Note: the PDK is modified. The flow below ran on ASAP7 with modified .lib files, in which the cells' delays, pin capacitances and power were randomly rescaled. The results are therefore not those of the original ASAP7. The other PDK files (.lef, .gds, wire RC) are unchanged.

<file path="config.mk">
export PLATFORM = asap7
export DESIGN_NAME = alu_seq
export DESIGN_NICKNAME = d
export VERILOG_FILES = /design/src/rtl/alu_pkg.sv /design/src/rtl/alu_mul_iter.sv /design/src/rtl/alu_seq.sv
export SDC_FILE = /design/constraint.sdc
export NUM_CORES = 1
export LEC_CHECK = 0
export ABC_CLOCK_PERIOD_IN_PS = 720
export CAP_MARGIN = 25
export CORE_MARGIN = 3
export CORE_UTILIZATION = 49
export CORNER = TC
export CTS_CLUSTER_SIZE = 24
export DETAILED_ROUTE_END_ITERATION = 12
export DONT_BUFFER_PORTS = 1
export PLACE_DENSITY = 0.74
export SKIP_LAST_GASP = 1
export SLEW_MARGIN = 5
export SYNTH_ARGS = -nofsm -noshare
export SYNTH_HDL_FRONTEND = slang
export SYNTH_SLANG_ARGS = --single-unit
export TC_NLDM_LIB_FILES = /design/modified/asap7sc7p5t_AO_RVT_TT_nldm_211120.lib /design/modified/asap7sc7p5t_INVBUF_RVT_TT_nldm_220122.lib /design/modified/asap7sc7p5t_OA_RVT_TT_nldm_211120.lib /design/modified/asap7sc7p5t_SIMPLE_RVT_TT_nldm_211120.lib /design/modified/asap7sc7p5t_SEQ_RVT_TT_nldm_220123.lib
</file>
<file path="constraint.sdc">
# times in ps, capacitances in fF
create_clock -name clk -period 720 [get_ports clk]
set_input_delay 108 -clock clk [delete_from_list [all_inputs] [get_ports clk]]
set_output_delay 108 -clock clk [all_outputs]
set_load 10 [all_outputs]
</file>
<file path="src/rtl/alu_pkg.sv">
// rtl/alu_pkg.sv - shared opcode, state and flag types for the sequential ALU
package alu_pkg;

    typedef enum logic [2:0] {
        OP_ADD = 3'b000,
        OP_SUB = 3'b001,
        OP_AND = 3'b010,
        OP_OR  = 3'b011,
        OP_SLT = 3'b100,
        OP_SLL = 3'b101,
        OP_SRL = 3'b110,
        OP_MUL = 3'b111
    } op_t;

    typedef enum logic [1:0] {
        S_IDLE = 2'd0,
        S_MUL  = 2'd1,
        S_HOLD = 2'd2
    } state_t;

    typedef struct packed {
        logic zero;
        logic carry;
        logic overflow;
        logic negative;
    } flags_t;

    // Width-independent flag derivation: callers pass only the sign bits,
    // the zero test of the final result and the raw carry/borrow/high-half bit.
    function automatic flags_t calc_flags(
        input op_t  op,
        input logic a_msb,
        input logic b_msb,
        input logic res_msb,
        input logic res_zero,
        input logic carry_ext
    );
        flags_t f;
        f.zero     = res_zero;
        f.negative = res_msb;
        f.carry    = 1'b0;
        f.overflow = 1'b0;
        case (op)
            OP_ADD: begin
                f.carry    = carry_ext;
                f.overflow = (a_msb == b_msb) && (res_msb != a_msb);
            end
            OP_SUB: begin
                f.carry    = carry_ext;
                f.overflow = (a_msb != b_msb) && (res_msb != a_msb);
            end
            OP_MUL:  f.carry = carry_ext;
            default: ;
        endcase
        return f;
    endfunction

endpackage

</file>
<file path="src/rtl/alu_mul_iter.sv">
// rtl/alu_mul_iter.sv - iterative shift-add multiplier, one multiplier bit per cycle
module alu_mul_iter #(
    parameter int WIDTH = 8
) (
    input  logic               clk,
    input  logic               rst_n,
    input  logic               start,
    input  logic [WIDTH-1:0]   a,
    input  logic [WIDTH-1:0]   b,
    output logic               done,
    output logic [2*WIDTH-1:0] product
);

    localparam int CW = $clog2(WIDTH + 1);

    logic [2*WIDTH-1:0] mcand;
    logic [2*WIDTH-1:0] acc;
    logic [2*WIDTH-1:0] acc_next;
    logic [WIDTH-1:0]   mplier;
    logic [CW-1:0]      cnt;

    // done and product look ahead one step so the caller can latch the final
    // product on the same edge that performs the last iteration.
    assign acc_next = mplier[0] ? (acc + mcand) : acc;
    assign done     = (cnt == CW'(1));
    assign product  = acc_next;

    // Load operands on start, then shift and accumulate until the count expires.
    always_ff @(posedge clk or negedge rst_n) begin
        if (!rst_n) begin
            mcand  <= '0;
            acc    <= '0;
            mplier <= '0;
            cnt    <= '0;
        end else if (start) begin
            mcand  <= {{WIDTH{1'b0}}, a};
            acc    <= '0;
            mplier <= b;
            cnt    <= CW'(WIDTH);
        end else if (cnt != '0) begin
            acc    <= acc_next;
            mcand  <= mcand << 1;
            mplier <= mplier >> 1;
            cnt    <= cnt - CW'(1);
        end
    end

endmodule

</file>
<file path="src/rtl/alu_seq.sv">
// rtl/alu_seq.sv - registered ALU with handshakes, flags and iterative multiply
module alu_seq
    import alu_pkg::*;
#(
    parameter  int WIDTH = 8,
    localparam int SHW   = $clog2(WIDTH)
) (
    input  logic             clk,
    input  logic             rst_n,
    input  logic             in_valid,
    output logic             in_ready,
    input  logic [2:0]       op,
    input  logic [WIDTH-1:0] a,
    input  logic [WIDTH-1:0] b,
    output logic             out_valid,
    input  logic             out_ready,
    output logic [WIDTH-1:0] result,
    output logic             zero,
    output logic             carry,
    output logic             overflow,
    output logic             negative,
    output logic             busy
);

    localparam logic [WIDTH-1:0] W_LIM = WIDTH[WIDTH-1:0];

    state_t             state;
    state_t             state_next;
    op_t                op_in;
    logic               ready_int;
    logic               accept;
    logic               mul_start;
    logic               mul_done;
    logic [2*WIDTH-1:0] mul_product;
    logic [WIDTH:0]     sum_ext;
    logic [WIDTH:0]     diff_ext;
    logic [WIDTH-1:0]   alu_res;
    logic               alu_cout;
    flags_t             alu_flags;
    flags_t             mul_flags;
    flags_t             flags_q;

    assign op_in     = op_t'(op);
    assign mul_start = accept && (op_in == OP_MUL);
    assign in_ready  = rst_n && ready_int;
    assign out_valid = (state == S_HOLD);
    assign busy      = (state == S_MUL);
    assign zero      = flags_q.zero;
    assign carry     = flags_q.carry;
    assign overflow  = flags_q.overflow;
    assign negative  = flags_q.negative;

    alu_mul_iter #(.WIDTH(WIDTH)) u_mul (
        .clk     (clk),
        .rst_n   (rst_n),
        .start   (mul_start),
        .a       (a),
        .b       (b),
        .done    (mul_done),
        .product (mul_product)
    );

    // Single-cycle datapath evaluated on the live operands at the accept edge.
    always_comb begin
        sum_ext  = {1'b0, a} + {1'b0, b};
        diff_ext = {1'b0, a} - {1'b0, b};
        alu_res  = '0;
        alu_cout = 1'b0;
        case (op_in)
            OP_ADD: begin
                alu_res  = sum_ext[WIDTH-1:0];
                alu_cout = sum_ext[WIDTH];
            end
            OP_SUB: begin
                alu_res  = diff_ext[WIDTH-1:0];
                alu_cout = diff_ext[WIDTH];
            end
            OP_AND:  alu_res = a & b;
            OP_OR:   alu_res = a | b;
            OP_SLT:  alu_res = {{(WIDTH-1){1'b0}}, ($signed(a) < $signed(b))};
            OP_SLL:  alu_res = (b < W_LIM) ? (a << b[SHW-1:0]) : '0;
            OP_SRL:  alu_res = (b < W_LIM) ? (a >> b[SHW-1:0]) : '0;
            default: ;
        endcase
        alu_flags = calc_flags(op_in, a[WIDTH-1], b[WIDTH-1], alu_res[WIDTH-1],
                               (alu_res == '0), alu_cout);
        mul_flags = calc_flags(OP_MUL, 1'b0, 1'b0, mul_product[WIDTH-1],
                               (mul_product[WIDTH-1:0] == '0),
                               (|mul_product[2*WIDTH-1:WIDTH]));
    end

    // State register.
    always_ff @(posedge clk or negedge rst_n) begin
        if (!rst_n) state <= S_IDLE;
        else        state <= state_next;
    end

    // Handshake and next-state decode; HOLD can accept on the draining edge.
    always_comb begin
        state_next = state;
        ready_int  = 1'b0;
        case (state)
            S_IDLE:  ready_int = 1'b1;
            S_HOLD:  ready_int = out_ready;
            default: ready_int = 1'b0;
        endcase
        accept = in_valid && ready_int;
        case (state)
            S_IDLE: if (accept) state_next = (op_in == OP_MUL) ? S_MUL : S_HOLD;
            S_MUL:  if (mul_done) state_next = S_HOLD;
            S_HOLD: begin
                if (accept)         state_next = (op_in == OP_MUL) ? S_MUL : S_HOLD;
                else if (out_ready) state_next = S_IDLE;
            end
            default: state_next = S_IDLE;
        endcase
    end

    // Output registers: written on a single-cycle accept or on multiply completion.
    always_ff @(posedge clk or negedge rst_n) begin
        if (!rst_n) begin
            result  <= '0;
            flags_q <= '0;
        end else if (accept && (op_in != OP_MUL)) begin
            result  <= alu_res;
            flags_q <= alu_flags;
        end else if ((state == S_MUL) && mul_done) begin
            result  <= mul_product[WIDTH-1:0];
            flags_q <= mul_flags;
        end
    end

endmodule

</file>
<file path="asap7_excerpts/config.mk">
# Excerpt of asap7/config.mk
# The design's config.mk overrides what is set with ?=.
export DONT_USE_CELLS          = *x1p*_ASAP7* *xp*_ASAP7*
export DONT_USE_CELLS          += SDF* ICG*
export IO_PLACER_H             ?= M4
export IO_PLACER_V             ?= M5
export MIN_ROUTING_LAYER       ?= M2
export MIN_CLK_ROUTING_LAYER   ?= M4
export MAX_ROUTING_LAYER       ?= M7
</file>
<file path="asap7_excerpts/tech.lef">
# Excerpt of asap7/lef/asap7_tech_1x_201209.lef
LAYER M1
  TYPE ROUTING ;
  DIRECTION VERTICAL ;
  PITCH 0.036 ;
  WIDTH 0.018 ;
END M1
LAYER M2
  TYPE ROUTING ;
  DIRECTION HORIZONTAL ;
  WIDTH 0.018 ;
  PITCH 0.045 0.036 ;
END M2
LAYER M3
  TYPE ROUTING ;
  DIRECTION VERTICAL ;
  PITCH 0.036 ;
  WIDTH 0.018 ;
END M3
LAYER M4
  TYPE ROUTING ;
  DIRECTION HORIZONTAL ;
  PITCH 0.048 ;
  WIDTH 0.024 ;
END M4
LAYER M5
  TYPE ROUTING ;
  DIRECTION VERTICAL ;
  PITCH 0.048 ;
  WIDTH 0.024 ;
END M5
LAYER M6
  TYPE ROUTING ;
  DIRECTION HORIZONTAL ;
  PITCH 0.064 ;
  WIDTH 0.032 ;
END M6
LAYER M7
  TYPE ROUTING ;
  DIRECTION VERTICAL ;
  PITCH 0.064 ;
  WIDTH 0.032 ;
  TYPE ROUTING ;
  DIRECTION VERTICAL ;
END M7
# Excerpt of asap7/lef/asap7sc7p5t_28_R_1x_220121a.lef
SITE asap7sc7p5t
  CLASS CORE ;
  SIZE 0.054 BY 0.270 ;
END asap7sc7p5t
</file>
<file path="asap7_excerpts/setRC.tcl">
# Excerpt of asap7/setRC.tcl
# Resistance in kohm and capacitance in fF, per um of wire. Final timing uses extracted values instead.
set_layer_rc -layer M2 -resistance 4.62311E-02 -capacitance 1.84542E-01
set_layer_rc -layer M3 -resistance 3.63251E-02 -capacitance 1.53955E-01
set_layer_rc -layer M4 -resistance 2.03083E-02 -capacitance 1.89434E-01
set_layer_rc -layer M5 -resistance 1.93005E-02 -capacitance 1.71593E-01
set_layer_rc -layer M6 -resistance 1.18619E-02 -capacitance 1.76146E-01
set_layer_rc -layer M7 -resistance 1.25311E-02 -capacitance 1.47030E-01
set_wire_rc -signal -resistance 3.23151E-02 -capacitance 1.73323E-01
set_wire_rc -clock -resistance 5.13971E-02 -capacitance 1.44549E-01
</file>
<file path="asap7_excerpts/modified/cells.lib">
/* modified .lib: these are not the original PDK's values */
/* Excerpt of the modified library that the flow read. Cells: for some kinds of gate, the type with
   the most total area after synthesis (run 1). Some cells of the worst setup path after synthesis
   (run 1) are included. Some of that path's arcs have their delay table, with only the index points
   near the path's slews and loads. Of an arc's conditions, only those that set its delay on the
   path are kept. The other tables are samples, cut to their first index points. All files have the
   units and conditions of the first. Everything else is left out. */
/* /design/modified/asap7sc7p5t_AO_RVT_TT_nldm_211120.lib (modified) */
library (asap7sc7p5t_AO_RVT_TT_nldm_211120) {
  delay_model : table_lookup;
  capacitive_load_unit (1,ff);
  leakage_power_unit : "1pW";
  time_unit : "1ps";
  voltage_unit : "1V";
  nom_voltage : 0.7;
  lu_table_template (delay_template_7x7_x1) {
    variable_1 : input_net_transition;
    variable_2 : total_output_net_capacitance;
  }
  power_lut_template (power_template_7x7_x1) {
    variable_1 : input_transition_time;
    variable_2 : total_output_net_capacitance;
  }
  cell (AO21x1_ASAP7_75t_R) {
    area : 0.08748;
    leakage_power () {
      value : 90.9998;
    }
    pin (Y) {
      direction : output;
      function : "(A1 * A2) + (B)";
      internal_power () {
        related_pin : "B";
        when : "(!A1 * !A2)";
        rise_power (power_template_7x7_x1) {
          index_1 ("5, 10, 20");
          index_2 ("0.72, 1.44");
          values ( \
            "0.0950077, 0.0988184", \
            "0.0910973, 0.0946928", \
            "0.0872658, 0.0902961" \
          );
        }
      }
    }
    pin (A1) {
      direction : input;
      capacitance : 0.533784;
    }
    pin (A2) {
      direction : input;
      capacitance : 0.547219;
    }
    pin (B) {
      direction : input;
      capacitance : 0.547908;
    }
  }
  cell (AO221x1_ASAP7_75t_R) {
    area : 0.1458;
    pin (Y) {
      direction : output;
      function : "(A1 * A2) + (B1 * B2) + (C)";
      timing () {
        related_pin : "C";
        timing_sense : positive_unate;
        timing_type : combinational;
        when : "(A1 * !A2 * B1 * !B2)";
        cell_fall (delay_template_7x7_x1) {
          index_1 ("5, 10, 20, 40");
          index_2 ("0.72, 1.44, 2.88");
          values ( \
            "30.5091, 34.2354, 40.4114", \
            "31.7974, 35.5401, 41.7324", \
            "34.3529, 38.1128, 44.2954", \
            "39.2816, 43.0378, 49.2448" \
          );
        }
      }
    }
    pin (A1) {
      direction : input;
      capacitance : 0.453034;
    }
    pin (A2) {
      direction : input;
      capacitance : 0.420102;
    }
    pin (B1) {
      direction : input;
      capacitance : 0.497123;
    }
    pin (B2) {
      direction : input;
      capacitance : 0.465556;
    }
    pin (C) {
      direction : input;
      capacitance : 0.462392;
    }
  }
}
/* /design/modified/asap7sc7p5t_INVBUF_RVT_TT_nldm_220122.lib (modified) */
library (asap7sc7p5t_INVBUF_RVT_TT_nldm_211120) {
  lu_table_template (delay_template_7x7_x1) {
    variable_1 : input_net_transition;
    variable_2 : total_output_net_capacitance;
  }
  cell (BUFx2_ASAP7_75t_R) {
    area : 0.0729;
    leakage_power () {
      value : 159.618;
    }
    pin (Y) {
      direction : output;
      function : "A";
      timing () {
        related_pin : "A";
        timing_sense : positive_unate;
        timing_type : combinational;
        cell_rise (delay_template_7x7_x1) {
          index_1 ("40, 80");
          index_2 ("1.44, 2.88, 5.76");
          values ( \
            "32.0498, 36.0064, 43.0626", \
            "40.5716, 44.6461, 51.7534" \
          );
        }
      }
    }
    pin (A) {
      direction : input;
      capacitance : 0.406052;
    }
  }
  cell (INVx1_ASAP7_75t_R) {
    area : 0.04374;
    leakage_power () {
      value : 37.3459;
    }
    pin (Y) {
      direction : output;
      function : "!A";
      timing () {
        related_pin : "A";
        timing_sense : negative_unate;
        timing_type : combinational;
        cell_rise (delay_template_7x7_x1) {
          index_1 ("5, 10");
          index_2 ("2.88, 5.76, 11.52");
          values ( \
            "24.142, 41.8122, 77.0212", \
            "26.835, 44.5439, 79.7343" \
          );
        }
      }
    }
    pin (A) {
      direction : input;
      capacitance : 0.607529;
    }
  }
}
/* /design/modified/asap7sc7p5t_OA_RVT_TT_nldm_211120.lib (modified) */
library (asap7sc7p5t_OA_RVT_TT_nldm_211120) {
  lu_table_template (delay_template_7x7_x1) {
    variable_1 : input_net_transition;
    variable_2 : total_output_net_capacitance;
  }
  power_lut_template (power_template_7x7_x1) {
    variable_1 : input_transition_time;
    variable_2 : total_output_net_capacitance;
  }
  cell (OA211x2_ASAP7_75t_R) {
    area : 0.11664;
    leakage_power () {
      value : 107.743;
    }
    pin (Y) {
      direction : output;
      function : "(A1 * B * C) + (A2 * B * C)";
      internal_power () {
        related_pin : "C";
        when : "(!A1 * A2 * B)";
        rise_power (power_template_7x7_x1) {
          index_1 ("5, 10");
          index_2 ("1.44, 2.88, 5.76");
          values ( \
            "0.24266, 0.250631, 0.260814", \
            "0.240118, 0.248268, 0.259152" \
          );
        }
      }
    }
    pin (A1) {
      direction : input;
      capacitance : 0.380712;
    }
    pin (A2) {
      direction : input;
      capacitance : 0.403188;
    }
    pin (B) {
      direction : input;
      capacitance : 0.307173;
    }
    pin (C) {
      direction : input;
      capacitance : 0.315474;
    }
  }
  cell (OA21x2_ASAP7_75t_R) {
    area : 0.10206;
    pin (Y) {
      direction : output;
      function : "(A1 * B) + (A2 * B)";
      timing () {
        related_pin : "A1";
        timing_sense : positive_unate;
        timing_type : combinational;
        cell_fall (delay_template_7x7_x1) {
          index_1 ("5, 10");
          index_2 ("1.44, 2.88");
          values ( \
            "29.5853, 33.9085", \
            "31.1448, 35.4561" \
          );
        }
      }
    }
    pin (A1) {
      direction : input;
      capacitance : 0.432654;
    }
    pin (A2) {
      direction : input;
      capacitance : 0.456215;
    }
    pin (B) {
      direction : input;
      capacitance : 0.44667;
    }
  }
}
/* /design/modified/asap7sc7p5t_SIMPLE_RVT_TT_nldm_211120.lib (modified) */
library (asap7sc7p5t_SIMPLE_RVT_TT_nldm_211120) {
  lu_table_template (delay_template_7x7_x1) {
    variable_1 : input_net_transition;
    variable_2 : total_output_net_capacitance;
  }
  cell (AND2x2_ASAP7_75t_R) {
    area : 0.08748;
    leakage_power () {
      value : 95.863;
    }
    pin (Y) {
      direction : output;
      function : "(A * B)";
      timing () {
        related_pin : "B";
        timing_sense : positive_unate;
        timing_type : combinational;
        cell_fall (delay_template_7x7_x1) {
          index_1 ("20, 40");
          index_2 ("1.44, 2.88");
          values ( \
            "36.5587, 41.1959", \
            "46.2489, 51.047" \
          );
        }
      }
    }
    pin (A) {
      direction : input;
      capacitance : 0.434993;
    }
    pin (B) {
      direction : input;
      capacitance : 0.47369;
    }
  }
  cell (FAx1_ASAP7_75t_R) {
    area : 0.20412;
    pin (CON) {
      direction : output;
      function : "(!A * !B) + (!A * !CI) + (!B * !CI)";
      timing () {
        related_pin : "CI";
        timing_sense : negative_unate;
        timing_type : combinational;
        when : "(!A * B)";
        cell_rise (delay_template_7x7_x1) {
          index_1 ("20, 40");
          index_2 ("0.72, 1.44, 2.88, 5.76");
          values ( \
            "30.2483, 37.9675, 52.921, 82.7828", \
            "38.6223, 46.6149, 61.5755, 91.2487" \
          );
        }
      }
    }
    pin (SN) {
      direction : output;
      function : "(A * B * !CI) + (A * !B * CI) + (!A * B * CI) + (!A * !B * !CI)";
    }
    pin (A) {
      direction : input;
      capacitance : 1.66253;
    }
    pin (B) {
      direction : input;
      capacitance : 1.81701;
    }
    pin (CI) {
      direction : input;
      capacitance : 1.35996;
    }
  }
  cell (MAJx2_ASAP7_75t_R) {
    area : 0.13122;
    leakage_power () {
      value : 114.052;
    }
    pin (Y) {
      direction : output;
      function : "(A * B) + (A * C) + (B * C)";
    }
    pin (A) {
      direction : input;
      capacitance : 0.543832;
    }
    pin (B) {
      direction : input;
      capacitance : 1.02622;
    }
    pin (C) {
      direction : input;
      capacitance : 0.872699;
    }
  }
  cell (NAND2x1_ASAP7_75t_R) {
    area : 0.08748;
    leakage_power () {
      value : 85.7614;
    }
    pin (Y) {
      direction : output;
      function : "(!A) + (!B)";
      timing () {
        related_pin : "A";
        timing_sense : negative_unate;
        timing_type : combinational;
        cell_rise (delay_template_7x7_x1) {
          index_1 ("5, 10");
          index_2 ("0.72, 1.44");
          values ( \
            "10.0658, 12.9411", \
            "11.7297, 14.6994" \
          );
        }
      }
    }
    pin (A) {
      direction : input;
      capacitance : 0.762441;
    }
    pin (B) {
      direction : input;
      capacitance : 0.762555;
    }
  }
  cell (NOR2x1_ASAP7_75t_R) {
    area : 0.08748;
    leakage_power () {
      value : 54.9821;
    }
    pin (Y) {
      direction : output;
      function : "(!A * !B)";
      timing () {
        related_pin : "B";
        timing_sense : negative_unate;
        timing_type : combinational;
        cell_fall (delay_template_7x7_x1) {
          index_1 ("20, 40, 80");
          index_2 ("0.72, 1.44, 2.88");
          values ( \
            "18.8082, 23.8829, 31.9859", \
            "24.5981, 31.5148, 42.1889", \
            "32.5033, 41.7964, 56.5181" \
          );
        }
      }
    }
    pin (A) {
      direction : input;
      capacitance : 0.821115;
    }
    pin (B) {
      direction : input;
      capacitance : 0.834088;
    }
  }
  cell (OR3x1_ASAP7_75t_R) {
    area : 0.08748;
    leakage_power () {
      value : 75.0777;
    }
    pin (Y) {
      direction : output;
      function : "(A) + (B) + (C)";
    }
    pin (A) {
      direction : input;
      capacitance : 0.532358;
    }
    pin (B) {
      direction : input;
      capacitance : 0.497756;
    }
    pin (C) {
      direction : input;
      capacitance : 0.498013;
    }
  }
  cell (OR4x1_ASAP7_75t_R) {
    area : 0.10206;
    pin (Y) {
      direction : output;
      function : "(A) + (B) + (C) + (D)";
      timing () {
        related_pin : "C";
        timing_sense : positive_unate;
        timing_type : combinational;
        cell_fall (delay_template_7x7_x1) {
          index_1 ("10, 20");
          index_2 ("1.44, 2.88");
          values ( \
            "43.5584, 50.5616", \
            "45.7174, 52.7016" \
          );
        }
      }
    }
    pin (A) {
      direction : input;
      capacitance : 0.536558;
    }
    pin (B) {
      direction : input;
      capacitance : 0.496669;
    }
    pin (C) {
      direction : input;
      capacitance : 0.492999;
    }
    pin (D) {
      direction : input;
      capacitance : 0.510509;
    }
  }
  cell (TIEHIx1_ASAP7_75t_R) {
    area : 0.04374;
    leakage_power () {
      value : 0.692698;
    }
    pin (H) {
      direction : output;
      function : "1";
    }
  }
  cell (XNOR2x2_ASAP7_75t_R) {
    area : 0.16038;
    leakage_power () {
      value : 153.749;
    }
    pin (Y) {
      direction : output;
      function : "(A * B) + (!A * !B)";
      timing () {
        related_pin : "A";
        timing_sense : positive_unate;
        timing_type : combinational;
        when : "B";
        cell_rise (delay_template_7x7_x1) {
          index_1 ("5, 10, 20");
          index_2 ("1.44, 2.88, 5.76");
          values ( \
            "22.791, 26.6373, 33.2426", \
            "23.9926, 27.8385, 34.4451", \
            "26.3324, 30.1655, 36.7475" \
          );
        }
      }
    }
    pin (A) {
      direction : input;
      capacitance : 0.914296;
    }
    pin (B) {
      direction : input;
      capacitance : 0.883927;
    }
  }
}
/* /design/modified/asap7sc7p5t_SEQ_RVT_TT_nldm_220123.lib (modified) */
library (asap7sc7p5t_SEQ_RVT_TT_nldm_220123) {
  lu_table_template (delay_template_7x7) {
    variable_1 : input_net_transition;
    variable_2 : total_output_net_capacitance;
  }
  power_lut_template (passive_power_template_7x1) {
    variable_1 : input_transition_time;
  }
  cell (DFFASRHQNx1_ASAP7_75t_R) {
    area : 0.37908;
    leakage_power () {
      value : 176.019;
    }
    pin (QN) {
      direction : output;
      function : "IQN";
      timing () {
        related_pin : "CLK";
        timing_sense : non_unate;
        timing_type : rising_edge;
        cell_rise (delay_template_7x7) {
          index_1 ("5, 10, 20");
          index_2 ("0.72, 1.44");
          values ( \
            "58.466, 64.3788", \
            "60.4322, 66.343", \
            "64.2574, 70.1879" \
          );
        }
      }
    }
    pin (CLK) {
      direction : input;
      capacitance : 0.388835;
      internal_power () {
        when : "(!D * !RESETN * !SETN * !QN)";
        rise_power (passive_power_template_7x1) {
          index_1 ("5, 10, 20");
          values ( \
            "0.309736, 0.306365, 0.300704" \
          );
        }
      }
    }
    pin (D) {
      direction : input;
      capacitance : 0.47181;
    }
    pin (RESETN) {
      direction : input;
      capacitance : 0.621424;
    }
    pin (SETN) {
      direction : input;
      capacitance : 0.906738;
    }
    ff (IQN,IQNN) {
      clear : "!SETN";
      clocked_on : "CLK";
      next_state : "!D";
      preset : "!RESETN";
    }
  }
}
</file>
The following results are with the modified .lib, not the original.
# Word level (Yosys, flattened, before mapping)
# Index checks and enable logic that the tools add are counted.
# Widths: inputs -> output; s select.
[classes]
n_addsub = 4
multipliers = 0
n_div = 0
order_cmp = 2
n_eq_ne = 17
shifts = 2
mux = 26
bitwise_logic = 2
reduce_logical = 17
[op_table]
columns = ["operator", "n"]
rows = [
  ["$mux 16", 5],
  ["$pmux 8 s7", 1],
  ["$mux 8", 6],
  ["$add 16x16->16", 1],
  ["$logic_not 8->1", 2],
  ["$mux 4", 4],
  ["$eq 3x3->1 const B", 4],
  ["$mux 2", 5],
  ["$add 8x8->9", 1],
  ["$sub 8x8->9", 1],
  ["$and 8x8->8", 1],
  ["$lt 8x4->1 const B", 1],
  ["$lt 8x8->1", 1],
  ["$or 8x8->8", 1],
  ["$reduce_or 8->1", 1],
  ["$shl 8x3->8", 1],
  ["$shr 8x3->8", 1],
  ["$logic_and 1x1->1", 7],
  ["$eq 3x2->1 const B", 2],
  ["$pmux 1 s2", 3],
  ["$pmux 2 s3", 1],
  ["$eq 4x1->1 const B", 1],
  ["$reduce_bool 2->1", 2],
  ["$reduce_bool 4->1", 1],
  ["15 further kinds", 16],
]
[word_totals]
ff_bits = 58
latchBits = 0
mem_bits_rw = 0
romBits = 0
in_bits = 23
output_inout_bits = 15
word_cells = 80
memories = 0

# Depth between registers and ports, before layout
# Gate-level depths: netlist (run 1).
[depth]
ltp_word = 7
depth_mapped = 15

# Modules after synthesis
# Synthesis (run 1) repeated with hierarchy kept, for this count alone.
[hier_totals]
cells_unflattened = 711
area_unflattened_um2 = 90.629
[modules_own_cells]
columns = ["module", "instances", "cells_per_inst", "area_per_inst_um2"]
rows = [
  ["alu_mul_iter", 1, 390, 53.304],
  ["alu_seq", 1, 321, 37.325],
]

# Least setup slack after synthesis (run 1)
# Ideal clock, no wire load.
[synth_timing]
path_kind = "in2reg"
from = "input port b[0]"
to = "register flags_q, in the netlist overflow"
setup_time_ps = 9.7
arrival_time_ps = 623.2
slack_ps = 87.1
stages = 15
path_buffers = 1
path_cell_list = "INVx1 > BUFx2 > NOR2x1 > FAx1 > INVx1 > FAx1 > INVx1 > MAJx2 > AO221x1 > AND4x1 > OR4x1 > AND2x2 > AO21x1 > OA21x2 > AO221x1"
[synth_between]
elab_chain_cells = 7
[synth_rtl]
columns = ["element", "line_no", "rtl"]
rows = [
  ["start, declared", "alu_seq.sv:14", "input logic [WIDTH-1:0] b,"],
  ["$lt 8x4->1 (tied with other cells)", "alu_seq.sv:81, alu_seq.sv:82", ""],
  ["$mux 8 (on tied branches)", "alu_seq.sv:82, alu_seq.sv:81", ""],
  ["$pmux 8 s7 (*)", "alu_seq.sv:69", "case (op_in)"],
  ["$ne 1x1->1 (*)", "alu_pkg.sv:46, alu_pkg.sv:50", ""],
  ["$logic_and 1x1->1 (on tied branches)", "alu_pkg.sv:50, alu_pkg.sv:46", ""],
  ["$pmux 1 s2 (*)", "alu_pkg.sv:43", "case (op)"],
  ["$mux 4 (*)", "alu_seq.sv:124", "end else if (accept && (op_in != OP_MUL)) begin"],
  ["end signal, assigned", "alu_seq.sv:126", "flags_q <= alu_flags;"],
  ["end signal, assigned", "alu_seq.sv:129", "flags_q <= mul_flags;"],
  ["end, declared", "alu_seq.sv:41", "flags_t flags_q;"],
]
# Every way passes the cells marked *; elsewhere a longest branch is shown, timed or not.
# A chain may end at the register's enable or synchronous reset.

# Final worst setup path (run 1)
[layout_timing]
from = "register u_mul.mcand[0]"
to = "register flags_q, in the netlist carry"
[layout_between]
elab_chain_cells = 5
[layout_rtl]
columns = ["element", "line_no", "rtl"]
rows = [
  ["start, declared", "alu_mul_iter.sv:16", "logic [2*WIDTH-1:0] mcand;"],
  ["start signal, assigned", "alu_mul_iter.sv:36", "mcand <= {{WIDTH{1'b0}}, a};"],
  ["start signal, assigned", "alu_mul_iter.sv:42", "mcand <= mcand << 1;"],
  ["$add 16x16->16", "alu_mul_iter.sv:24", "assign acc_next = mplier[0] ? (acc + mcand) : acc;"],
  ["$mux 16", "alu_mul_iter.sv:24", ""],
  ["$reduce_or 8->1", "alu_seq.sv:89", "(|mul_product[2*WIDTH-1:WIDTH]));"],
  ["$mux 4", "alu_seq.sv:127", "end else if ((state == S_MUL) && mul_done) begin"],
  ["$mux 4", "alu_seq.sv:124", ""],
]
# No other way between the ends. The select of a mux whose other input is x is not followed.

# Use of the excerpt's cells after synthesis (run 1)
[synth_cells_by_type]
columns = ["lib_cell", "n", "area_um2"]
rows = [
  ["DFFASRHQNx1", 57, 21.608],
  ["OA211x2", 56, 6.532],
  ["AO21x1", 56, 4.899],
  ["XNOR2x2", 30, 4.811],
  ["BUFx2", 65, 4.738],
  ["AND2x2", 49, 4.287],
  ["NAND2x1", 49, 4.287],
  ["MAJx2", 27, 3.543],
  ["OA21x2", 31, 3.164],
  ["INVx1", 68, 2.974],
  ["NOR2x1", 32, 2.799],
  ["AO221x1", 17, 2.479],
  ["OR3x1", 28, 2.449],
  ["FAx1", 4, 0.816],
  ["OR4x1", 6, 0.612],
  ["TIEHIx1", 1, 0.044],
  ["types not in the excerpt (28)", 143, 17.817],
  ["all cells", 719, 87.859],
]

# Worst setup path after synthesis (run 1), arc by arc
# Ideal clock, no wire load.
[synth_launch]
path_kind = "in2reg"
input_arrival_ps = 108.0
[synth_arcs]
columns = ["lib_cell", "arc", "edge_in_out", "input_slew_ps", "fanout", "load_cap_fF", "cell_delay_ps", "t_out_ps"]
rows = [
  ["INVx1", "A -> Y", "fall -> rise", 0.0, 9, 3.63, 26.1, 134.1],
  ["BUFx2", "A -> Y", "rise -> rise", 52.5, 10, 4.70, 43.2, 177.2],
  ["NOR2x1", "B -> Y", "rise -> fall", 29.4, 1, 1.36, 26.8, 204.0],
  ["FAx1", "CI -> CON", "fall -> rise", 27.3, 1, 0.61, 32.1, 236.2],
  ["INVx1", "A -> Y", "rise -> fall", 47.1, 2, 2.23, 35.4, 271.6],
  ["FAx1", "CI -> CON", "fall -> rise", 39.6, 3, 1.86, 50.9, 322.4],
  ["INVx1", "A -> Y", "rise -> fall", 73.4, 1, 0.87, 27.8, 350.3],
  ["MAJx2", "C -> Y", "fall -> fall", 32.4, 2, 1.33, 45.3, 395.6],
  ["AO221x1", "B2 -> Y", "fall -> fall", 15.7, 3, 1.69, 36.4, 432.0],
  ["AND4x1", "C -> Y", "fall -> fall", 19.5, 1, 0.49, 29.6, 461.6],
  ["OR4x1", "C -> Y", "fall -> fall", 11.1, 3, 1.85, 45.8, 507.4],
  ["AND2x2", "B -> Y", "fall -> fall", 23.3, 1, 0.55, 35.2, 542.7],
  ["AO21x1", "B -> Y", "fall -> fall", 11.9, 1, 0.43, 22.2, 564.8],
  ["OA21x2", "A1 -> Y", "fall -> fall", 8.9, 1, 0.46, 27.9, 592.7],
  ["AO221x1", "C -> Y", "fall -> fall", 10.0, 1, 0.47, 30.5, 623.2],
]
[synth_path_end]
arrival_time_ps = 623.2
required_time_ps = 710.3
slack_ps = 87.1

The following results are with the modified .lib, not the original.
==> metrics, run 1 <==
Hold Slack 6.003 ps; cts repair resizes 0; Antenna diodes 0; Max Clock Skew 5.444 ps; Avg Cell Area, Syn ~0.12 µm²; Worst path top cell family by delay simple AND/OR/NAND/NOR gates; final setup TNS 0 ps; most frequent CP cell OAI21x1; CTS tree done; via count 6533; fraction of layout cells with a size suffix above 1 0.3713; DR iter-0 viols 171; DRT Pass-1 Iters 6; Final ANT Viol Nets 0; Data arrival, critical path roughly 630 ps; core area approximately 170 µm²; synth cell count leaders INVx1, BUFx2, DFFASRHQNx1, AO21x1, OA211x2; Final min period ~560 ps; PD cells between 10000 and 15000 mW/mm²; GRT Util Overall 0.05862; P&R area growth vs syn 1.743%; critical path startpoint category flop; Vias/cell 8.016; Final Max Tran Viols 0; I/O Pins 38; Post-CTS Setup Inserts 0; FP Rows 48; TritonCTS Sinks 57; FF-to-FF End carry$_DFFE_PN0P_; worst r2r src u_mul.mcand[0]$_DFFE_PN0P_; die width 19.39 µm; unrepaired setup endpoints after global routing no; CP max stage delay 90 ps; Inserted Clock Buffers 9; vias in the first global route between 5000 and 6000; first-pass GRT wire length 2971 µm; Int Power 0.5779 mW; Max Clk Rate 1.776 GHz; cell taking the most area after synthesis DFFASRHQNx1; Yosys top cell area share 0.2459; CP required 784 ps; worst slew pin tran 240.6 ps; leakage approximately 43 nW; Die ar. 376.0 µm²; synth unique cells 44; Worst slew margin 0.2483; critical path class flop to flop; Clk pwr share 0.083; cells after synthesis approximately 700; largest net degree at the start of global routing 59; YS warnings 1; crit-path cells NOR2x1 -> FAx1 -> MAJx2 -> OA211x2 -> OR3x2 -> OAI21x1 -> NOR3x1 -> OR3x1 -> AOI211x1 -> AND5x1 -> OAI21x1; Post-CTS Hold Fix Bufs 0; CTS H-tree depth 3; Most used DFF post-synth DFFASRHQNx1; Pwr Total 0.9515 mW; post-route core utilization 0.5171; post-DP HPWL around 1400 µm; status completed; Initial Util 0.5083; port bufs 0; most common cell in the netlist INVx1; sequential area share after synthesis 0.2459; Reg power frac 0.247; area taken by multi-input logic gates ~57 µm²; crit-path max FO 7; worst skew pair latency 71 ps; Worst Reg-to-Reg Cells 11; fill count 891; Gate power share 0.670; Max-Cap Viols 0; Buffers & Inverters on Critical Path 0; Final Hold Vio Count 0; asr flop ratio synth 1.000; fin area 89.39 µm²; ranking of synthesized cells by area DFFASRHQNx1, OA211x2, AO21x1, XNOR2x2, BUFx2; Max Buffers Root-to-Sink 2; per-cell routed wire length 2.324 µm; clk root buf BUFx4; Hold Crit Class primary input to async pin; DRT Wirelength 1894 µm; sw frac 0.3926; net switching power roughly 0.37 mW; CP endpoint kind flop; Critical Path Slowest Stage Cell DFFASRHQNx1; final net count 741; mapped cell area 87.86 µm²; placer congestion estimate 0.5801; Clk pin slew, worst setup/hold paths ~25 ps; #FFs+latches synth 57; peak supply drop 2.971 mV; Post-DP Area 87.52 µm²; sequential standard cell area 21.61 µm²; Tcrit/Tclk final 0.7820; FF-to-FF setup slack 157 ps; Final Setup Violations 0; global route overflow 0; residual DRC count 0; die extent in y 19.39 µm
layer usage:
metal	up-vias	routed length [µm]	part of all wire	GRT usage
M2	3658	710	0.37	0.1357
M7	-	0	0	0
M5	2	34	0.018	0.01206
M1	2406	-	-	-
M3	434	911	0.48	0.1152
M6	0	2	0.0011	0
M4	33	236	0.12	0.02032
stage by stage:
stage / worst slack [ps] / std cells
finish: 156.9 / 815
global route: 134.5 / 815
CTS: 156.4 / 815
detailed placement: 128.1 / 799
global placement: 128.3 / 799
floorplan: 87.08 / 775
worst reg2reg max path, stage by stage, from the launching register on:
cell	delay (ps)
DFFASRHQNx1	90
NOR2x1	38
FAx1	46
MAJx2	54
OA211x2	47
OR3x2	45
OAI21x1	47
NOR3x1	45
OR3x1	42
AOI211x1	17
AND5x1	69
OAI21x1	16
power groups by stage:
stage | registers, mW | logic, mW | clock network [mW]
floorplan | 0.198 | 0.664 | 0
global placement | 0.237 | 0.625 | 0
detailed placement | 0.238 | 0.634 | 0
CTS | 0.235 | 0.636 | 0.0804
global route | 0.239 | 0.666 | 0.0833
finish | 0.235 | 0.637 | 0.0793
area by class of cell:
class	instances	area share
inverter	68	0.03327
timing repair buffer	5	0.004893
clock buffer	10	0.01517
tie	57	0.02789
sequential	57	0.2417
multi-input combinational	516	0.6400
clock inverter	6	0.005709
tap	96	0.03132
sequential cells by signal, summed over array words and instances (netlist names):
register / flops
u_mul.mcand: 16
carry: 1
result: 8
u_mul.mplier: 8
zero: 1
state: 2
u_mul.cnt: 4
u_mul.acc: 16
overflow: 1
placed cells by master (no fill, tap or decap), types with 6 or more instances in the layout:
master        n
MAJx2        27
XNOR2x2      30
INVx1        68
AND2x2       49
TIEHIx1      57
OR4x1         6
AND3x1       30
NAND2x1      49
DFFASRHQNx1  57
BUFx4         9
OAI21x1      13
OA21x2       31
AO221x1      17
NOR2x1       32
OR2x2        21
XOR2x2       16
AO21x1       56
OA211x2      56
OR3x1        28
cells by family after synthesis:
kind of cell / synth area share
adders and majority gates: 0.05128
DFF: 0.2459
buffers and inverters: 0.1024
xor gates and xnor gates: 0.08397
and+or+nand+nor: 0.2365
AOI/OAI and AO/OA: 0.2795
other: 0.0004978
how the worst max path moves through the flow:
stage / from / to / slack [ps] / cells past startpoint
2_1_floorplan: b[0] / overflow$_DFFE_PN0P_ / 87 / 15
3_3_place_gp: b[0] / overflow$_DFFE_PN0P_ / 128 / 14
3_5_place_dp: b[0] / overflow$_DFFE_PN0P_ / 128 / 14
4_1_cts: u_mul.mcand[0]$_DFFE_PN0P_ / carry$_DFFE_PN0P_ / 156 / 11
5_1_grt: u_mul.mcand[0]$_DFFE_PN0P_ / carry$_DFFE_PN0P_ / 134 / 11
6_report: u_mul.mcand[0]$_DFFE_PN0P_ / carry$_DFFE_PN0P_ / 157 / 11
Power figures use the tool's default switching activity.
==> run 2: changes to the inputs <==
--- a/config.mk
+++ b/config.mk
@@ -5,7 +5,7 @@
 export SDC_FILE = /design/constraint.sdc
 export NUM_CORES = 1
 export LEC_CHECK = 0
-export ABC_CLOCK_PERIOD_IN_PS = 720
+export ABC_CLOCK_PERIOD_IN_PS = 540
 export CAP_MARGIN = 25
 export CORE_MARGIN = 3
 export CORE_UTILIZATION = 49
==> constraint.sdc (replaced) <==
# times in ps, capacitances in fF
create_clock -name clk -period 540 [get_ports clk]
set_input_delay 81 -clock clk [delete_from_list [all_inputs] [get_ports clk]]
set_output_delay 81 -clock clk [all_outputs]
set_load 10 [all_outputs]
The following results are with the modified .lib, not the original.
==> run 2 against run 1 <==
Net effect: combinational power rose by 40%; count of clock-buffer cells in the layout unchanged; highest routed layer is now M5; clock skew decreased by 0.56 ps; worst setup slack got worse by 140 ps; fmax increased by 7.4%.
==> metrics, run 2 (same netlist as run 1, synthesis figures left out) <==
vias in the first global route 5950; Final ANT Viol Nets 0; FF-to-FF End carry$_DFFE_PN0P_; fill count 924; Die ar. approximately 380 µm²; status completed; CP required ~600 ps; Worst Reg-to-Reg Cells 12; leakage 45.83 nW; core area 172.9 µm²; Max Clock Skew 4.881 ps; Clk pwr share 0.080; Antenna diodes 0; worst slew pin tran 250.0 ps; Final Max Tran Viols 0; Hold Slack 7.932 ps; post-route core utilization 0.5299; commonest non-fill, non-tap cell in the layout INVx1; Reg power frac 0.232; DRT Wirelength 1930 µm; Initial Util 0.5083; net switching power slightly above 0.5 mW; M4 Wirelength around 250 µm; Hold Crit Class primary input to async pin; port bufs 0; clk root buf BUFx4; Final min period between 500 and 600 ps; peak supply drop 3.379 mV; Critical Path Slowest Stage Cell DFFASRHQNx1; Clk pin slew, worst setup/hold paths 25 ps; via count 6649; crit-path max FO 4; residual DRC count 0; Int Power 0.7926 mW; GRT Util Overall 0.05956; global route overflow 0; DR iter-0 viols 178; I/O Pins 38; Gate power share 0.688; largest net degree at the start of global routing 58; post-DP HPWL about 1500 µm; Data arrival, critical path 587 ps; fraction of layout cells with a size suffix above 1 0.3924; placer congestion estimate 0.5624; die width 19.39 µm; per-cell routed wire length 2.311 µm; worst skew pair latency 71 ps; CP endpoint kind flop; Final Hold Vio Count 0; die extent in y 19.39 µm; Worst path top cell family by delay simple AND/OR/NAND/NOR gates; Pwr Total 1.298 mW; final worst setup slack 15.51 ps; Tcrit/Tclk final 0.9713; Top Metal Used M5; Worst path depth 12; FF-to-FF setup slack approximately 16 ps; most frequent cells in the layout INVx1, DFFASRHQNx1, TIEHIx1; critical path startpoint category flop; crit-path cells INVx1 -> FAx1 -> MAJx2 -> OA211x2 -> OR3x2 -> OAI21x1 -> BUFx3 -> OA211x2 -> NOR2x1 -> NAND2x1 -> AND5x1 -> OAI21x1; Final Setup Violations 0; Buffers & Inverters on Critical Path 2; CP max stage delay 71 ps; sw frac 0.3892; first-pass GRT wire length 3012 µm; Largest regs u_mul.acc: 16 flops, u_mul.mcand: 16 flops; pre-CTS WS -10.59 ps; Worst slew margin 0.2187; critical path class flop to flop; Post-CTS Setup Inserts 0; Vias/cell 7.963; DRT Pass-1 Iters 4; final setup TNS 0 ps; Max Clk Rate 1.907 GHz; M3 wire len 944 µm; PD cells ~14000 mW/mm²; P&R area growth vs syn 4.265%; Inserted Clock Buffers 9; FP Rows 48; CTS H-tree depth 3; Max Buffers Root-to-Sink 2; final net count 761; M2 wire length between 700 and 800 µm; CTS tree done; worst r2r src u_mul.acc[1]$_DFFE_PN0P_; TritonCTS Sinks 57; Max-Cap Viols 0; unrepaired setup endpoints after global routing no
[run 2: cell count changes in the layout (fill, tap and decap cells not counted), moves of 2 or more]
cell / change
BUFx3: +19
INVx1: -2
INVx2: +2
INVx3: +2
INVx4: -3
[run 2: worst register-to-register path, delay by kind of cell, from the launching register on]
kind,cells,stage delay (ps)
and+or+nand+nor,4,145
AOI/OAI and AO/OA,4,132
adders and majority gates,2,100
DFF,1,71
buffers and inverters,2,69
[run 2: worst max path at each step]
| stage | from | endpoint |
|---|---|---|
| final | u_mul.acc[1]$_DFFE_PN0P_ | carry$_DFFE_PN0P_ |
| after global routing | u_mul.acc[1]$_DFFE_PN0P_ | carry$_DFFE_PN0P_ |
| after CTS | u_mul.mcand[1]$_DFFE_PN0P_ | carry$_DFFE_PN0P_ |
| after detailed placement | b[0] | overflow$_DFFE_PN0P_ |
| after global placement | b[0] | overflow$_DFFE_PN0P_ |
| after floorplan | b[0] | overflow$_DFFE_PN0P_ |
[run 2: final cells by class]
class / count / area [µm²] / area share
tie: 57 / 2.493 / 0.02722
multi-input combinational: 516 / 57.27 / 0.6252
tap: 96 / 2.799 / 0.03056
inverter: 68 / 3.383 / 0.03693
clock inverter: 6 / 0.4520 / 0.004934
clock buffer: 10 / 1.356 / 0.01480
sequential: 57 / 21.61 / 0.2359
timing repair buffer: 25 / 2.245 / 0.02451
[run 2: repair_timing]
item	CTS	global route
setup endpoints to repair	0	1
hold buffers	1	0
hold endpoints to repair	57	0
[run 2: power groups by stage]
stage	Combinational, mW	Sequential (mW)	Clock [mW]
final	0.893	0.300	0.104
after global routing	0.929	0.306	0.109
after CTS	0.890	0.300	0.105
after detailed placement	0.884	0.305	0
after global placement	0.873	0.303	0
after floorplan	0.886	0.264	0
[run 2: routing by layer]
layer  vias up  global-route usage
M6           0                   0
M5           0             0.01185
M7           -                   0
M1        2446                   -
M4          32             0.02143
M3         469              0.1208
M2        3702              0.1331
[run 2: metrics by stage]
step	cells	instance area [µm²]
4_1_cts	835	91.61
2_1_floorplan	775	90.98
3_5_place_dp	818	89.65
6_report	835	91.61
5_1_grt	835	91.61
3_3_place_gp	818	89.65
==> run 3: changes to the inputs <==
--- a/config.mk
+++ b/config.mk
@@ -8,12 +8,12 @@
 export ABC_CLOCK_PERIOD_IN_PS = 540
 export CAP_MARGIN = 25
 export CORE_MARGIN = 3
-export CORE_UTILIZATION = 49
+export CORE_UTILIZATION = 50
 export CORNER = TC
 export CTS_CLUSTER_SIZE = 24
 export DETAILED_ROUTE_END_ITERATION = 12
 export DONT_BUFFER_PORTS = 1
-export PLACE_DENSITY = 0.74
+export PLACE_DENSITY = 0.76
 export SKIP_LAST_GASP = 1
 export SLEW_MARGIN = 5
 export SYNTH_ARGS = -nofsm -noshare
The following results are with the modified .lib, not the original.
==> run 3 against run 2 <==
Net effect: power about the same; worst setup slack better by 3.1 ps; highest routed layer unchanged; count of clock-buffer cells in the layout up 1; sequential power up 3%; clock power up 4%; first-iteration DRC count up 35%; die area down 1.4%.
==> metrics, run 3 (same netlist as run 1, synthesis figures left out) <==
status completed; leakage around 46 nW; DR iter-0 viols 241; CP endpoint kind flop; post-DP HPWL 1451 µm; worst skew pair latency 73 ps; Max Buffers Root-to-Sink 2; DRT Pass-1 Iters 4; unrepaired setup endpoints after global routing no; core area 171.5 µm²; Antenna diodes 0; largest net degree at the start of global routing 58; Hold Crit Class primary input to async pin; worst r2r src u_mul.acc[1]$_DFFE_PN0P_; clk root buf BUFx4; Vias/cell ~8; via count 6676; Finished Layout Cells 832; Final Max Tran Viols 0; global route overflow 0; crit-path max FO 4; critical path class flop to flop; Worst Setup SP u_mul.acc[1]$_DFFE_PN0P_; Final Hold Vio Count 0; Worst slew margin 0.2017; I/O Pins 38; DRT Wirelength 1980 µm; CTS tree done; Max Clock Skew 4.803 ps; Final Setup Violations 0; FF-to-FF setup slack 19 ps; M3 usage 0.1337; most frequent cells in the layout INVx1, DFFASRHQNx1, TIEHIx1; final setup TNS 0 ps; die extent in y 19.26 µm; FP Rows 48; Worst Reg-to-Reg Cells 12; per-cell routed wire length 2.380 µm; Tcrit/Tclk final 0.9655; Final ANT Viol Nets 0; final worst setup slack 18.64 ps; first-pass GRT wire length approximately 3100 µm; peak supply drop between 3 and 4 mV; Initial Util 0.5124; Inserted Clock Buffers 9; Max Clk Rate 1.918 GHz; GRT Util Overall 0.06417; commonest non-fill, non-tap cell in the layout INVx1; crit path to carry$_DFFE_PN0P_; FF-to-FF End carry$_DFFE_PN0P_; fraction of layout cells with a size suffix above 1 0.3899; Largest regs u_mul.acc: 16 flops, u_mul.mcand: 16 flops; Post-DP Area approximately 90 µm²; P&R area growth vs syn 4.099%; worst slew pin tran 255.5 ps; fin area 91.46 µm²; CP required 606 ps; PD cells 14190 mW/mm²; M2 Use GR 0.1251; port bufs 0; TritonCTS Sinks 57; busiest grt layer M3; Max-Cap Viols 0; Final min period 521.4 ps; final net count 758; critical path startpoint category flop; vias in the first global route 5966; Clk pin slew, worst setup/hold paths 24 ps; placer congestion estimate 0.5872; pre-CTS WS ~0.16 ps; die width 19.26 µm; Hold Slack 6.410 ps; Cell Count Post-Placement 814; grt M4 use 0.03472; fill count 855; CTS H-tree depth 3; residual DRC count 0; Data arrival, critical path 587 ps; Die ar. between 300 and 400 µm²
[run 3: worst max-delay path, stage by stage, from the launching register on]
cell         delay (ps)
DFFASRHQNx1          72
INVx1                32
FAx1                 43
MAJx2                53
OA211x2              48
OR3x2                45
OAI21x1              32
BUFx3                35
OA211x2              35
NOR2x1               22
NAND2x1              20
AND5x1               60
OAI21x1              15
[run 3: routing by layer]
metal / wire length, µm / part of all wire
M7: 0 / 0
M6: 0 / 0
M5: 71 / 0.036
M4: 257 / 0.13
M3: 1004 / 0.51
M2: 646 / 0.33
[run 3: worst min-delay path by stage]
stage / startpoint / to / cells after the start / slack (ps)
after floorplan: rst_n / carry$_DFFE_PN0P_ / 0 / 57
after global placement: rst_n / u_mul.mcand[13]$_DFFE_PN0P_ / 0 / 59
after detailed placement: rst_n / u_mul.acc[14]$_DFFE_PN0P_ / 0 / 59
after CTS: b[4] / u_mul.mplier[4]$_DFFE_PN0P_ / 1 / 6
after global routing: a[6] / u_mul.mcand[6]$_DFFE_PN0P_ / 1 / 1
final: rst_n / u_mul.acc[14]$_DFFE_PN0P_ / 1 / 6
[run 3: power breakdown]
| group | switching [mW] | leakage, nW | internal, mW |
|---|---|---|---|
| Combinational | 0.385 | 37.3 | 0.494 |
| Sequential | 0.0759 | 5.92 | 0.235 |
| Clock | 0.0483 | 2.57 | 0.0601 |
| Total | 0.509 | 45.8 | 0.789 |
[run 3: repair_timing]
item / in CTS / in global routing
hold endpoints to repair: 57 / 0
endpoints found under the setup margin: 0 / 1
hold buffers: 1 / 0
setup buffers: 0 / 1
[run 3: cell type report]
class | count | area (µm²) | share of cell area
timing repair buffer | 22 | 2.041 | 0.02232
tie | 57 | 2.493 | 0.02726
multi-input combinational | 516 | 57.27 | 0.6262
clock inverter | 5 | 0.3937 | 0.004304
sequential | 57 | 21.61 | 0.2363
inverter | 68 | 3.383 | 0.03698
tap | 96 | 2.799 | 0.03061
clock buffer | 11 | 1.473 | 0.01610
[run 3: stage by stage]
step	utilization	power, mW
after floorplan	-	1.150
after global placement	0.5212	1.169
after detailed placement	0.5212	1.181
after CTS	0.5329	1.293
after global routing	0.5334	1.344
final	0.5334	1.298
